==> config.mk <==
export PLATFORM = asap7
export DESIGN_NAME = seq_mul_n
export DESIGN_NICKNAME = d
export VERILOG_FILES = /design/src/rtl/mul_pkg.sv /design/src/rtl/cond_negate.sv /design/src/rtl/seq_mul_n.sv
export SDC_FILE = /design/constraint.sdc
export NUM_CORES = 1
export LEC_CHECK = 0
export BUFFER_PORTS_ARGS = -buffer_cell BUFx2_ASAP7_75t_R
export CAP_MARGIN = 20
export CORE_MARGIN = 2.5
export CORE_UTILIZATION = 59
export CORNER = BC
export CTS_CLUSTER_DIAMETER = 15
export DETAILED_ROUTE_END_ITERATION = 10
export PLACE_DENSITY = 0.79
export SYNTH_ARGS = -nofsm -noshare
export SYNTH_HDL_FRONTEND = slang
export SYNTH_SLANG_ARGS = --single-unit
==> constraint.sdc <==
# times in ps, capacitances in fF
create_clock -name clk -period 385 [get_ports clk]
set_clock_uncertainty 15 [all_clocks]
set_input_delay 57.75 -clock clk [delete_from_list [all_inputs] [get_ports clk]]
set_output_delay 57.75 -clock clk [all_outputs]
set_load 3 [all_outputs]
==> src/rtl/mul_pkg.sv <==
// Shared definitions for the iterative shift-add multiplier (seq_mul_n).
// Holds the controller state type and the step-counter width helpers.
package mul_pkg;

  // Controller states: idle, shift-add steps, sign fix-up, result presented.
  typedef enum logic [1:0] {
    IDLE = 2'd0,
    CALC = 2'd1,
    FIX  = 2'd2,
    DONE = 2'd3
  } state_t;

  // Operand width of the execution-unit instance and its step-counter width.
  localparam int unsigned DEFAULT_N = 32;
  localparam int unsigned CNT_W     = $clog2(DEFAULT_N);

  // Step-counter width for an arbitrary operand width: counts 0..n-1.
  function automatic int unsigned cnt_width(input int unsigned n);
    return $clog2(n);
  endfunction

endpackage

==> src/rtl/cond_negate.sv <==
// Combinational two's-complement negate-if: y = neg ? -a : a (modulo 2^W).
// Used for operand magnitudes (W=N) and for the final sign fix (W=2N).
module cond_negate #(
  parameter int W = 32
) (
  input  logic         neg,
  input  logic [W-1:0] a,
  output logic [W-1:0] y
);

  assign y = neg ? (~a + W'(1)) : a;

endmodule

==> src/rtl/seq_mul_n.sv <==
// Iterative shift-add multiplier: N x N -> 2N bits, signed or unsigned per op.
// Operation: magnitudes are multiplied over N CALC steps, the sign is applied
// in FIX, and the result is presented in DONE until acknowledged.
// Handshake: an op is accepted on an edge where start=1 and the block is IDLE,
// or is DONE with ack=1 (back-to-back). ready=1 marks a valid result; the
// consumer takes it by holding ack=1 for one edge. ack while ready=0 is ignored.
// Optional feature macro MUL_EARLY_TERM_EN: CALC ends as soon as the remaining
// multiplier bits are all zero (same result, shorter latency).
module seq_mul_n
  import mul_pkg::*;
#(
  parameter int N = 32
) (
  input  logic         clk,
  input  logic         reset,
  input  logic         start,
  input  logic         signed_mode,
  input  logic [N-1:0] multiplier,
  input  logic [N-1:0] multiplicand,
  input  logic         ack,
  output logic         busy,
  output logic         ready,
  output logic [N-1:0] product_upper,
  output logic [N-1:0] product_lower,
  output state_t       dbg_state
);

  localparam int CW = cnt_width(N);

  state_t         state;
  logic [N-1:0]   m;
  logic [2*N-1:0] b_sh;
  logic [2*N-1:0] acc;
  logic [2*N-1:0] result;
  logic [CW-1:0]  cnt;
  logic           neg;

  logic           accept;
  logic           calc_last;
  logic [N-1:0]   mag_a;
  logic [N-1:0]   mag_b;
  logic [2*N-1:0] fix_val;

  // |multiplier| and |multiplicand| when signed; raw operands otherwise.
  cond_negate #(.W(N)) u_neg_a (
    .neg (signed_mode & multiplier[N-1]),
    .a   (multiplier),
    .y   (mag_a)
  );

  cond_negate #(.W(N)) u_neg_b (
    .neg (signed_mode & multiplicand[N-1]),
    .a   (multiplicand),
    .y   (mag_b)
  );

  // Apply the product sign to the accumulated magnitude.
  cond_negate #(.W(2*N)) u_neg_fix (
    .neg (neg),
    .a   (acc),
    .y   (fix_val)
  );

  assign accept = start && ((state == IDLE) || ((state == DONE) && ack));

`ifdef MUL_EARLY_TERM_EN
  // Stop once N steps are done or no set multiplier bits remain after this step.
  assign calc_last = (cnt == CW'(N - 1)) || ((m >> 1) == '0);
`else
  // Always run exactly N steps.
  assign calc_last = (cnt == CW'(N - 1));
`endif

  // Controller and datapath: state transitions, shift-add steps, result capture.
  always_ff @(posedge clk or negedge reset) begin
    if (!reset) begin
      state  <= IDLE;
      m      <= '0;
      b_sh   <= '0;
      acc    <= '0;
      result <= '0;
      cnt    <= '0;
      neg    <= 1'b0;
    end else begin
      case (state)
        IDLE: ;
        CALC: begin
          if (m[0]) acc <= acc + b_sh;
          b_sh <= b_sh << 1;
          m    <= m >> 1;
          cnt  <= cnt + CW'(1);
          if (calc_last) state <= FIX;
        end
        FIX: begin
          result <= fix_val;
          state  <= DONE;
        end
        DONE: begin
          if (ack) state <= IDLE;
        end
        default: state <= IDLE;
      endcase
      // A new op overrides the IDLE hold or the DONE->IDLE return.
      if (accept) begin
        m     <= mag_a;
        b_sh  <= {{N{1'b0}}, mag_b};
        acc   <= '0;
        cnt   <= '0;
        neg   <= signed_mode & (multiplier[N-1] ^ multiplicand[N-1]);
        state <= CALC;
      end
    end
  end

  assign busy          = (state == CALC) || (state == FIX);
  assign ready         = (state == DONE);
  assign product_upper = result[2*N-1:N];
  assign product_lower = result[N-1:0];
  assign dbg_state     = state;

endmodule

==> results of run 1 <==
## critical path, stage by stage (launching register included)
cell         delay, ps
DFFASRHQNx1         66
INVx1               22
FAx1                26
MAJx2               26
MAJx2               25
OA211x2             30
OA221x2             28
OAI21x1             20
AO21x1              23
AO21x1              19
XOR2x2              25
AO221x1             20
## flip-flops by register name (all words and copies together), names as in the netlist
register,flops
b_sh,64
dbg_state,2
acc,64
result,64
m,32
cnt,5
neg,1
## routing by layer
| metal | share of wire | up-vias |
|---|---|---|
| M7 | 0 | - |
| M6 | 0.0014 | 0 |
| M5 | 0.022 | 8 |
| M4 | 0.15 | 124 |
| M3 | 0.46 | 1838 |
| M2 | 0.36 | 12800 |
| M1 | - | 8540 |
## per-stage QoR
step | power, mW | hold slack (ps) | instance area, um^2 | cells | worst slack, ps
after floorplan | 8.37 | 23.1 | 316 | 2576 | 43.6
after global placement | 9.00 | 24.4 | 323 | 2765 | 18.9
after detailed placement | 9.10 | 25.0 | 323 | 2765 | 17.0
after CTS | 9.80 | 2.61 | 329 | 2799 | 23.5
after global routing | 10.2 | 2.75 | 329 | 2799 | 13.2
final | 9.88 | 7.27 | 329 | 2799 | 20.4
## where the power goes
group          switching (mW)  total [mW]  internal [mW]  leakage (nW)
sequential              0.577        2.10           1.52          26.4
clock                   0.330       0.704          0.373          5.27
combinational            3.55        7.08           3.53           156
total                    4.46        9.88           5.42           188
## area by class of cell
cell class / count / area, um^2 / area share
clock buffer: 20 / 5.10 / 0.0155
tap: 166 / 4.84 / 0.0147
sequential: 232 / 87.9 / 0.267
clock inverter: 3 / 0.758 / 0.00230
inverter: 175 / 7.65 / 0.0232
multi-input combinational: 1731 / 194 / 0.588
timing repair buffer: 240 / 19.4 / 0.0588
tie: 232 / 10.1 / 0.0308
## what timing repair did
item                                   CTS  global route
hold buffers                            11             0
endpoints found under the hold margin   46             0
gates resized for setup                  0             0
## Yosys cell counts, types with 14 or more instances
library cell and n:
AND2x2 134, AND3x1 83, AND4x1 77, AO21x1 259
AO221x1 34, AO32x1 16, AOI211x1 14, AOI21x1 45
AOI22x1 17, BUFx2 168, BUFx6f 20, DFFASRHQNx1 232
INVx1 175, MAJx2 23, NAND2x1 149, NOR2x1 44
OA211x2 73, OA21x2 124, OA22x2 32, OAI21x1 115
OAI22x1 20, OR2x2 59, OR3x1 73, OR4x1 27
XNOR2x2 109, XOR2x2 124
## logic make-up (layout without fill, tap and decap cells)
group,after synthesis,in the layout,synth area share
xor gates and xnor gates,236,236,0.124
adders and majority gates,24,24,0.0105
other,1,232,0.000143
DFF,232,232,0.287
AOI/OAI and AO/OA,786,786,0.290
buffers and inverters,381,438,0.0813
and+or+nand+nor,685,685,0.207
## worst min path at each step
stage                     to  slack [ps]
floorplan              m[16]          23
global placement       m[16]          24
detailed placement     m[16]          25
CTS                 b_sh[31]           3
global route           m[18]           3
finish                 m[18]           7
==> results.md, run 1 <==
- The setup TNS is 0 ps.
- VDD sags by at most 11.2 mV.
- At the end of routability-driven placement, the weighted congestion stood at 0.617.
- The total wire length after detailed routing is 7150 um.
- By area the synthesized netlist is led by DFFASRHQNx1 (29%), AO21x1 (7.4%), XOR2x2 (6.5%), XNOR2x2 (5.7%), OAI21x1 (4.4%).
- The commonest non-fill, non-tap cell in the layout is AO21x1.
- In the layout the commonest cells are AO21x1 (259), DFFASRHQNx1 (232), TIEHIx1 (232).
- The global routing stage identified its most utilized layer as M2.
- The async set-or-reset flop fraction in the synthesized netlist is 1.00.
- The worst-case register-to-register setup slack is 20 ps.
- At the later pin of the worst-skew pair, clock insertion delay measures 67 ps.
- Using the TritonRoute via totals, the vias-per-cell ratio works out to 8.31.
- The synthesized cell area is 306 um^2.
- The number of max-slew violations in the final report is 0.
- Setup repair after global routing left no endpoint under its margin.
- STA puts the critical path data arrival time at 397 ps.
- Wire segments on M4 add up to 1100 um in the final route.
- Data on the critical path is required at its endpoint by 418 ps.
- Of all nets on the critical path, the largest fanout is 9.
- The global routing usage summed across all routing layers is 0.108.
- The number of filler instances in the final layout is 2650.
- The kind of critical path is reg2reg.
- The worst register-to-register path begins at acc[1].
- For this run, global-route usage on M2 was measured as 0.263.
- The cell type with the highest aggregate area in the netlist is DFFASRHQNx1.
- At the end of the flow, the number of nets in the layout was 2696.
- TritonCTS built the clock tree.
- The capture point of the worst reg-to-reg path is acc[48].
- The worst hold path passes through 3 cells.
- The number of max-capacitance violations reported is 0.
- The most critical setup path has its startpoint at acc[1].
- In this run the tightest slew margin relative to its limit is 0.483.
- The x dimension of the die is 27.8 um.
- The number of global-route vias before repair is 20500.
- The initial utilization of the core area, before any placement, comes to 0.601.
- The critical hold path startpoint is multiplier[18].
- 137 I/O pins were placed.
- CTS saw 232 sinks.
- The M3 track demand over resource is 0.208.
- In this run the static leakage power is 188 nW.
- Global routing finished with a remaining overflow of 0.
- Buffers added to address setup during post-CTS repair amount to 0.
- The netlist uses 51 different library cells.
- In the detailed route, the total length drawn on M3 is 3320 um.
- Counting I/O delays and the setup requirement, the final critical path takes 365 ps.
- The capture point of the critical path is acc[48].
- For this block, wires on M2 add up to 2570 um.
- Measured on the finished design, the core utilization comes to 0.646.
- The initial DRC count is 754.
- The number of warnings printed during yosys synthesis is 1.
- After detailed routing, the average wire length per cell comes to 2.55 um.
- The DRC violations left is 0.
- The most used flip-flop cell after synthesis is DFFASRHQNx1.
- The power per cell area is 30000 nW/um^2.
- The M4 usage in global routing is 0.0357.
- The sequential element share of the synthesized area is 0.287.
- The total vias in the final route is 23300.
- The floorplan has 83 rows.
- The library cell used as clock root buffer is BUFx8.
- The worst setup path is captured at a register.
- The final setup violation count is 0.
- The share of the clock period used by the worst path is 0.947.
- The worst hold-check path type is in2reg.
- The vertical extent of the die is 27.8 um.
- The region available for standard cell placement spans 509 um^2.
- The run finished with clean final reports.
- The transition time at the pin with the least slew margin is 165 ps.
- The clock-pin slew of the registers on the worst-case setup and hold paths is 16 ps.
- The clock passes through at most 3 buffers.
- The proportion of netlist area held by the largest area contributor is 0.287.
- The post-route antenna net violation count is 0.
- Counting cells, the worst reg-to-reg path comes to 11.
- The post-synthesis area per instance is 0.131 um^2.
- Of the cells placed in the final design, the portion with a size suffix greater than 1 is 0.371.
- The number of diodes is 0.
- The hold violation total from the final report is 0.
- In this run the tool buffered the top-level ports with 136 buffer cells.
- The total CTS buffers is 14.
- The area added between synthesis and finish is 7.53%.
- The first-pass detailed-route iteration total is 6.
- The first global-routing pass estimated 10900 um of wire.
- Synthesis inferred 232 register bits.
- Synthesis handed over a netlist of 2345 instances.
- CTS built an H-tree with a depth of 1.
- The die covers 772 um^2.
- The worst setup path is launched from a register.
- Based on the critical path, the design can be clocked at up to 2740 MHz.
- The half-perimeter wire length after detailed placement is 5620 um.
- Entering global routing, the biggest net connects 84 pins.
Power figures use the tool's default switching activity.
==> inputs of run 2 (changes only) <==
--- a/config.mk
+++ b/config.mk
@@ -12,7 +12,9 @@
 export CORNER = BC
 export CTS_CLUSTER_DIAMETER = 15
 export DETAILED_ROUTE_END_ITERATION = 10
-export PLACE_DENSITY = 0.79
+export PLACE_DENSITY = 0.78
 export SYNTH_ARGS = -nofsm -noshare
 export SYNTH_HDL_FRONTEND = slang
+export SYNTH_HIERARCHICAL = 1
+export SYNTH_MINIMUM_KEEP_SIZE = 0
 export SYNTH_SLANG_ARGS = --single-unit
==> results.md, run 2 <==
- The buffer count from post-CTS setup fixing was 0 (unchanged).
- The first-pass detailed-route iteration total is 4 (was 6).
- The proportion of netlist area held by the largest area contributor is 0.279 (was 0.287).
- The x dimension of the die is 28.1 um (was 27.8 um).
- The number of placement rows was 84 (was 83).
- The post-synthesis area per instance is 0.130 um^2 (was 0.131 um^2).
- The clock tree buffer depth is 3 (unchanged).
- The library cell used as clock root buffer is BUFx8 (unchanged).
- The cell with the biggest individual delay on the critical path is DFFASRHQNx1 (unchanged).
- The synthesized cell area is 316 um^2 (was 306 um^2).
- The initial DRC count was 865 (was 754).
- The required time at the worst-slack endpoint is 420 ps (was 418 ps).
- The count of placed standard cells in the final layout, fillers left out is 2855 (was 2799).
- The async set-or-reset flop fraction in the synthesized netlist came to 1.00 (unchanged).
- The kind of critical path is reg2reg (unchanged).
- The highest attainable clock frequency was 2760 MHz (was 2740 MHz).
- The arrival time of the worst setup path came to 397 ps (about the same).
- The worst hold-check path type is in2async (was in2reg).
- The critical path's largest stage delay is 48 ps (was 66 ps).
- The maximum level of the CTS H-tree was 1 (unchanged).
- The worst voltage drop across the vdd grid was 5.95 mV (was 11.2 mV).
- The dominant combinational cell family by area after synthesis is compound AO/OA/AOI/OAI gates (unchanged).
- The number of max-capacitance violations reported is 0 (unchanged).
- The count of buffer and inverter cells on the critical path is 1 (unchanged).
- The half-perimeter wire length after detailed placement is 6130 um (was 5620 um).
- The count of port buffers added during placement was 136 (unchanged).
- The transition time at the pin with the least slew margin came to 168 ps (was 165 ps).
- Counting stages on the worst path, the most repeated cell is AO211x2.
- Ranking of synthesized cells by instance count: AO21x1 (242), INVx1 (238), DFFASRHQNx1 (232) (was AO21x1 (259), DFFASRHQNx1 (232), INVx1 (175)).
- The core footprint is 523 um^2 (was 509 um^2).
- The logic depth of the worst register-to-register path is 11 (unchanged).
- The power per cell area came to 24000 nW/um^2 (was 30000 nW/um^2).
- The M4 usage in global routing is 0.0424 (was 0.0357).
- The synthesized-area fraction occupied by adder cells was 0.0106 (was 0.0105).
- The layout net count is 2749 (was 2696).
- The nature of the critical path endpoint is a register (unchanged).
- The initial core utilization is 0.604 (was 0.601).
- The cell class contributing the biggest share of worst-path delay was compound AO/OA/AOI/OAI gates (unchanged).
- Top library cells by usage in the layout, fill and taps aside: AO21x1 (242), INVx1 (237), DFFASRHQNx1 (232), TIEHIx1 (232), BUFx2 (141) (was AO21x1 (259), DFFASRHQNx1 (232), TIEHIx1 (232)).
- The depth of the critical timing path with buffers and inverters included was 11 (unchanged).
- The busiest metal layer after global routing is M2 (unchanged).
- The mean routed wirelength per cell is 2.72 um (was 2.55 um).
- The number of instances in the synthesized netlist is 2434 (was 2345).
- The leakage power figure is 194 nW (was 188 nW).
- The fraction of final layout cells with drive strength greater than 1 is 0.334 (was 0.371).
- Top Registers: acc x64, b_sh x64, result x64 (unchanged).
- The top-level port count came to 137 (unchanged).
- The setup TNS is 0 ps (unchanged).
- The commonest non-fill, non-tap cell in the layout is AO21x1 (unchanged).
- The post-route antenna net violation count is 0 (unchanged).
- The die outline area is 791 um^2 (was 772 um^2).
- The cell type with the highest aggregate area in the netlist is DFFASRHQNx1 (unchanged).
- The CTS tree is done (unchanged).
- The wire length of the first global-routing pass is 11800 um (was 10900 um).
- The total instance count after detailed placement is 2824 (was 2765).
- Outcome: complete, no violations (unchanged).
- The area added between synthesis and finish was 6.54% (was 7.53%).
- The nature of the critical path startpoint is a register (unchanged).
- The critical-path maximum fanout is 5 (was 9).
- The clock sink total is 232 (unchanged).
- The total CTS buffers is 15 (was 14).
- The minimum clock period after layout is 362 ps (was 365 ps).
- The M3 track demand over resource was 0.226 (was 0.208).
- Cells along the critical path: INVx1 > FAx1 > OA211x2 > OR5x1 > AOI21x1 > AO211x2 > AO211x2 > AO21x1 > XNOR2x2 > OAI21x1 > OA21x2 (was INVx1 > FAx1 > MAJx2 > MAJx2 > OA211x2 > OA221x2 > OAI21x1 > AO21x1 > AO21x1 > XOR2x2 > AO221x1).
- The total vias in the final route was 24700 (was 23300).
- The number of diodes came to 0 (unchanged).
- The global routing usage summed across all routing layers was 0.113 (was 0.108).
- The routability congestion estimate from global placement was 0.613 (was 0.617).
- The share of the synthesized netlist area taken by xor and xnor gates came to 0.139 (was 0.124).
- The number of global-route vias before repair is 21500 (was 20500).
- The final setup violation count is 0 (unchanged).
- The number of warnings printed during yosys synthesis is 35 (was 1).
- The post-synthesis sequential element count is 232 (unchanged).
- The remaining global-route overflow is 0 (unchanged).
- The vertical extent of the die is 28.1 um (was 27.8 um).
- The clock-pin slew of the registers on the worst-case setup and hold paths was 14 ps (was 16 ps).
- The M2 layer usage reported by global route is 0.267 (was 0.263).
- The total wire length after detailed routing is 7760 um (was 7150 um).
- The number of max-slew violations in the final report came to 0 (unchanged).
- The unique cell type count in the Yosys netlist is 56 (was 51).
- The most common cell in the netlist is AO21x1 (unchanged).
- The maximum number of pins on one net before global-route repair came to 76 (was 84).
- The dominant register cell in the synthesized netlist was DFFASRHQNx1 (unchanged).
- The average via count per standard cell was 8.66 (was 8.31).
- The synthesized-area fraction occupied by and/or/nand/nor cells is 0.223 (was 0.207).
- RSZ-0062 raised after global routing: no (unchanged).
- The share of the clock period used by the worst path came to 0.940 (was 0.947).
- The hold violation total from the final report came to 0 (unchanged).
- Top cells by area, synth: DFFASRHQNx1 (28%), XOR2x2 (6.8%), AO21x1 (6.7%), XNOR2x2 (5.9%), OA21x2 (4.4%) (was DFFASRHQNx1 (29%), AO21x1 (7.4%), XOR2x2 (6.5%), XNOR2x2 (5.7%), OAI21x1 (4.4%)).
- The DRC violations left is 0 (unchanged).
- The sequential element share of the synthesized area is 0.279 (was 0.287).
- The share of the synthesized area in compound gates (AO/OA/AOI/OAI) is 0.268 (was 0.290).
- The worst-skew pair later-pin latency is 67 ps (about the same).
- The worst max-slew margin expressed relative to the limit is 0.474 (was 0.483).
==> run 2: per-layer routing <==
layer  up-vias  wire [um]
M4         149       1210
M5           4        134
M2       13600       2730
M6           0          1
M3        2134       3680
M7           -          0
M1        8819          -
==> run 2: cell families (layout without fill, tap and decap cells) <==
group / count (synthesis) / after routing
AND/OR/NAND/NOR: 746 / 746
AO/OA/AOI/OAI: 739 / 739
buffers and inverters: 419 / 441
XOR/XNOR: 272 / 272
flip-flops: 232 / 232
adder cells (fa/ha/maj): 25 / 25
other: 1 / 232
==> run 2: metrics by stage <==
step | setup slack (ps) | util | total power, mW | cell area (um^2) | hold slack (ps)
finish | 23.1 | 0.643 | 8.08 | 336 | 5.01
global route | 16.8 | 0.643 | 8.31 | 336 | 4.86
CTS | 25.0 | 0.643 | 8.02 | 336 | 4.12
detailed placement | 31.1 | 0.630 | 7.28 | 329 | 23.7
global placement | 35.0 | 0.630 | 7.21 | 329 | 23.0
floorplan | 51.6 | - | 6.70 | 326 | 21.9
==> run 2: worst paths after layout <==
check                                startpoint         end  slack [ps]
worst max register to register           acc[1]     acc[38]          23
worst max-delay path                     acc[1]     acc[38]          23
worst min register to register          acc[63]     acc[63]          24
min in group clk                multiplicand[0]     b_sh[0]           8
max in group asynchronous                 reset     acc[55]         291
worst min-delay path                      reset  result[22]           5
==> run 2: worst reg2reg max path, delay by kind of cell, from the launching register on <==
kind                       cells  stage delay (ps)
adders and majority gates      1               32
xor gates and xnor gates       1               27
AOI/OAI and AO/OA              7              159
and+or+nand+nor                1               41
DFF                            1               48
buffers and inverters          1               26
==> run 2: final cells by class <==
class / instances / area, um^2
clock inverters: 7 / 1.41
tie cells: 232 / 10.1
repair buffers: 178 / 14.0
flip-flops and latches: 232 / 87.9
multi-input cells: 1782 / 202
clock buffers: 18 / 4.96
fillers: 2755 / 187
inverters: 238 / 10.4
well taps: 168 / 4.90
==> run 2: report_power, final <==
| part | switching (mW) | leakage, nW | internal, mW | total, mW |
|---|---|---|---|---|
| clock | 0.362 | 5.59 | 0.378 | 0.740 |
| combinational | 2.67 | 163 | 2.62 | 5.29 |
| sequential | 0.648 | 25.6 | 1.40 | 2.05 |
| total | 3.68 | 194 | 4.40 | 8.08 |
==> run 2: what timing repair did <==
| action | 4_1_cts | 5_1_grt |
|---|---|---|
| hold buffers | 6 | 0 |
| endpoints found under the setup margin | 0 | 0 |
| resized for setup | 0 | 0 |
| hold endpoints to repair | 16 | 0 |
==> inputs of run 3 (changes only) <==
--- a/config.mk
+++ b/config.mk
@@ -8,11 +8,11 @@
 export BUFFER_PORTS_ARGS = -buffer_cell BUFx2_ASAP7_75t_R
 export CAP_MARGIN = 20
 export CORE_MARGIN = 2.5
-export CORE_UTILIZATION = 59
+export CORE_UTILIZATION = 55
 export CORNER = BC
 export CTS_CLUSTER_DIAMETER = 15
 export DETAILED_ROUTE_END_ITERATION = 10
-export PLACE_DENSITY = 0.78
+export PLACE_DENSITY = 0.74
 export SYNTH_ARGS = -nofsm -noshare
 export SYNTH_HDL_FRONTEND = slang
 export SYNTH_HIERARCHICAL = 1
==> results.md, run 3 (synthesized netlist as in run 2, its figures left out) <==
- Outcome: complete, but fails checks (was complete, no violations).
- The final reports fail on hold timing.
- The routability congestion estimate from global placement was 0.654 (was 0.613).
- The post-route antenna net violation count is 0 (unchanged).
- The post-layout utilization of the core is 0.599 (was 0.643).
- The count of buffer and inverter cells on the critical path was 1 (unchanged).
- The count of hold-fix buffers inserted at cts came to 5 (was 6).
- The cell area after placement is 329 um^2 (about the same).
- The maximum number of pins on one net before global-route repair came to 66 (was 76).
- The worst hold-check path type is in2async (unchanged).
- The half-perimeter wire length after detailed placement was 6220 um (was 6130 um).
- The clock sink total was 232 (unchanged).
- The x dimension of the die was 29.0 um (was 28.1 um).
- The critical-path maximum fanout was 7 (was 5).
- The number of max-slew violations in the final report is 0 (unchanged).
- The global routing usage summed across all routing layers was 0.109 (was 0.113).
- The capture point of the worst reg-to-reg path is acc[44] (was acc[38]).
- Top Registers: acc x64, b_sh x64, result x64 (unchanged).
- The leakage power figure is 194 nW (about the same).
- The worst voltage drop across the vdd grid was 6.50 mV (was 5.95 mV).
- The core footprint is 561 um^2 (was 523 um^2).
- The count of placed standard cells in the final layout, fillers left out is 2859 (was 2855).
- The total instance count after detailed placement is 2829 (was 2824).
- The arrival time of the worst setup path is 400 ps (was 397 ps).
- Top library cells by usage in the layout, fill and taps aside: AO21x1 (242), INVx1 (237), DFFASRHQNx1 (232), TIEHIx1 (232), BUFx2 (142) (was AO21x1 (242), INVx1 (237), DFFASRHQNx1 (232), TIEHIx1 (232), BUFx2 (141)).
- The logic depth of the worst register-to-register path is 11 (unchanged).
- The power per cell area is 24100 nW/um^2 (was 24000 nW/um^2).
- The layout net count is 2747 (was 2749).
- The critical path's largest stage delay is 49 ps (was 48 ps).
- The worst-case register-to-register setup slack was 21 ps (was 23 ps).
- The commonest non-fill, non-tap cell in the layout was AO21x1 (unchanged).
- The reg-to-reg critical path startpoint was acc[1] (unchanged).
- The maximum level of the CTS H-tree is 1 (unchanged).
- The top-level port count is 137 (unchanged).
- The minimum clock period after layout is 364 ps (was 362 ps).
- The required time at the worst-slack endpoint is 420 ps (about the same).
- The nature of the critical path endpoint is a register (unchanged).
- The kind of critical path is reg2reg (unchanged).
- The DRC violations left is 0 (unchanged).
- The area added between synthesis and finish is 6.37% (was 6.54%).
- The clock-pin slew of the registers on the worst-case setup and hold paths is 15 ps (was 14 ps).
- The total power draw is 8.10 mW (was 8.08 mW).
- The fraction of power spent switching nets is 0.454 (was 0.456).
- The fraction of final layout cells with drive strength greater than 1 is 0.334 (about the same).
- The transition time at the pin with the least slew margin is 179 ps (was 168 ps).
- The initial DRC count is 828 (was 865).
- The vertical extent of the die is 29.0 um (was 28.1 um).
- The sequential share of power is 0.253 (was 0.254).
- The cell repeated most along the worst path is AO21x1 (was AO211x2).
- The worst-skew pair later-pin latency is 68 ps (was 67 ps).
- The number of gates given a new drive strength after cts is 0 (unchanged).
- The internal power component is 4.43 mW (was 4.40 mW).
- The post-place setup slack is 30.0 ps (was 31.1 ps).
- The highest attainable clock frequency is 2740 MHz (was 2760 MHz).
- Cells along the critical path: INVx1 > FAx1 > OA211x2 > OR5x1 > AO211x2 > AO21x1 > AO21x1 > NAND2x2 > XNOR2x2 > OAI21x1 > OA21x2 (was INVx1 > FAx1 > OA211x2 > OR5x1 > AOI21x1 > AO211x2 > AO211x2 > AO21x1 > XNOR2x2 > OAI21x1 > OA21x2).
- The cell area after layout was 336 um^2 (about the same).
- The mean routed wirelength per cell is 2.78 um (was 2.72 um).
- The number of diodes came to 0 (unchanged).
- The buffer count from post-CTS setup fixing was 0 (unchanged).
- The library cell used as clock root buffer is BUFx8 (unchanged).
- The wire length of the first global-routing pass is 11900 um (was 11800 um).
- The nature of the critical path startpoint is a register (unchanged).
- The average via count per standard cell is 8.65 (was 8.66).
- The cell with the biggest individual delay on the critical path was DFFASRHQNx1 (unchanged).
- The detailed-routed wire length on M3 was 3810 um (was 3680 um).
- The routed length on M2 was 2800 um (was 2730 um).
- The share of the clock period used by the worst path is 0.947 (was 0.940).
- The remaining global-route overflow is 0 (unchanged).
- The total wire length after detailed routing was 7940 um (was 7760 um).
- The number of global-route vias before repair came to 21200 (was 21500).
- The total CTS buffers came to 15 (unchanged).
- The worst hold-check slack is -3.00 ps (was 5.01 ps).
- The worst max-slew margin expressed relative to the limit came to 0.441 (was 0.474).
- The M4 layer wire length in the routed design came to 1160 um (was 1210 um).
- The cell class contributing the biggest share of worst-path delay is compound AO/OA/AOI/OAI gates (unchanged).
- The number of max-capacitance violations reported is 0 (unchanged).
- The setup TNS was 0 ps (unchanged).
- The hold violation total from the final report was 3 (was 0).
- The total vias in the final route is 24700 (about the same).
- The part of the total power dissipated in combinational logic came to 0.655 (about the same).
- The number of filler instances in the final layout is 2993 (was 2755).
- The final worst slack came to 20.6 ps (was 23.1 ps).
- The die outline area is 838 um^2 (was 791 um^2).
- The final setup violation count is 0 (unchanged).
- The first-pass detailed-route iteration total is 4 (unchanged).
- The clock tree buffer depth is 3 (unchanged).
- RSZ-0062 raised after global routing: no (unchanged).
- The CTS tree is done (unchanged).
- The net switching power of the design came to 3.68 mW (about the same).
- The initial core utilization is 0.563 (was 0.604).
- The number of placement rows is 87 (was 84).
- The count of port buffers added during placement is 136 (unchanged).
- The share of total power in the clock network is 0.092 (about the same).
==> run 3: final cells by class <==
class	instances	area [um^2]	share of cell area
clock buffer	22	5.57	0.0166
clock inverter	3	0.292	0.000869
inverter	238	10.4	0.0311
multi-input combinational	1782	202	0.603
sequential	232	87.9	0.262
tap	174	5.07	0.0151
tie	232	10.1	0.0302
timing repair buffer	176	13.8	0.0411
==> run 3: metal layers <==
| metal | up-vias | GRT usage | share of wire |
|---|---|---|---|
| M7 | - | 0 | 0 |
| M2 | 13700 | 0.260 | 0.35 |
| M5 | 2 | 0.0149 | 0.022 |
| M1 | 8815 | - | - |
| M4 | 201 | 0.0354 | 0.15 |
| M6 | 0 | 0 | 0 |
| M3 | 2024 | 0.220 | 0.48 |
==> run 3: worst max-delay path by stage <==
stage / startpoint / endpoint / slack (ps) / depth (start not counted)
after floorplan: acc[1] / acc[38] / 52 / 11
after global placement: acc[1] / acc[38] / 35 / 11
after detailed placement: acc[1] / acc[38] / 30 / 11
after CTS: acc[1] / acc[38] / 23 / 11
after global routing: acc[1] / acc[38] / 14 / 11
final: acc[1] / acc[44] / 21 / 11
==> run 3: power by group through the flow <==
stage | sequential, mW | combinational [mW] | clock (mW)
2_1_floorplan | 1.67 | 5.03 | 0
3_3_place_gp | 2.04 | 5.19 | 0
3_5_place_dp | 2.06 | 5.24 | 0
4_1_cts | 2.04 | 5.25 | 0.753
5_1_grt | 2.08 | 5.48 | 0.780
6_report | 2.05 | 5.31 | 0.749
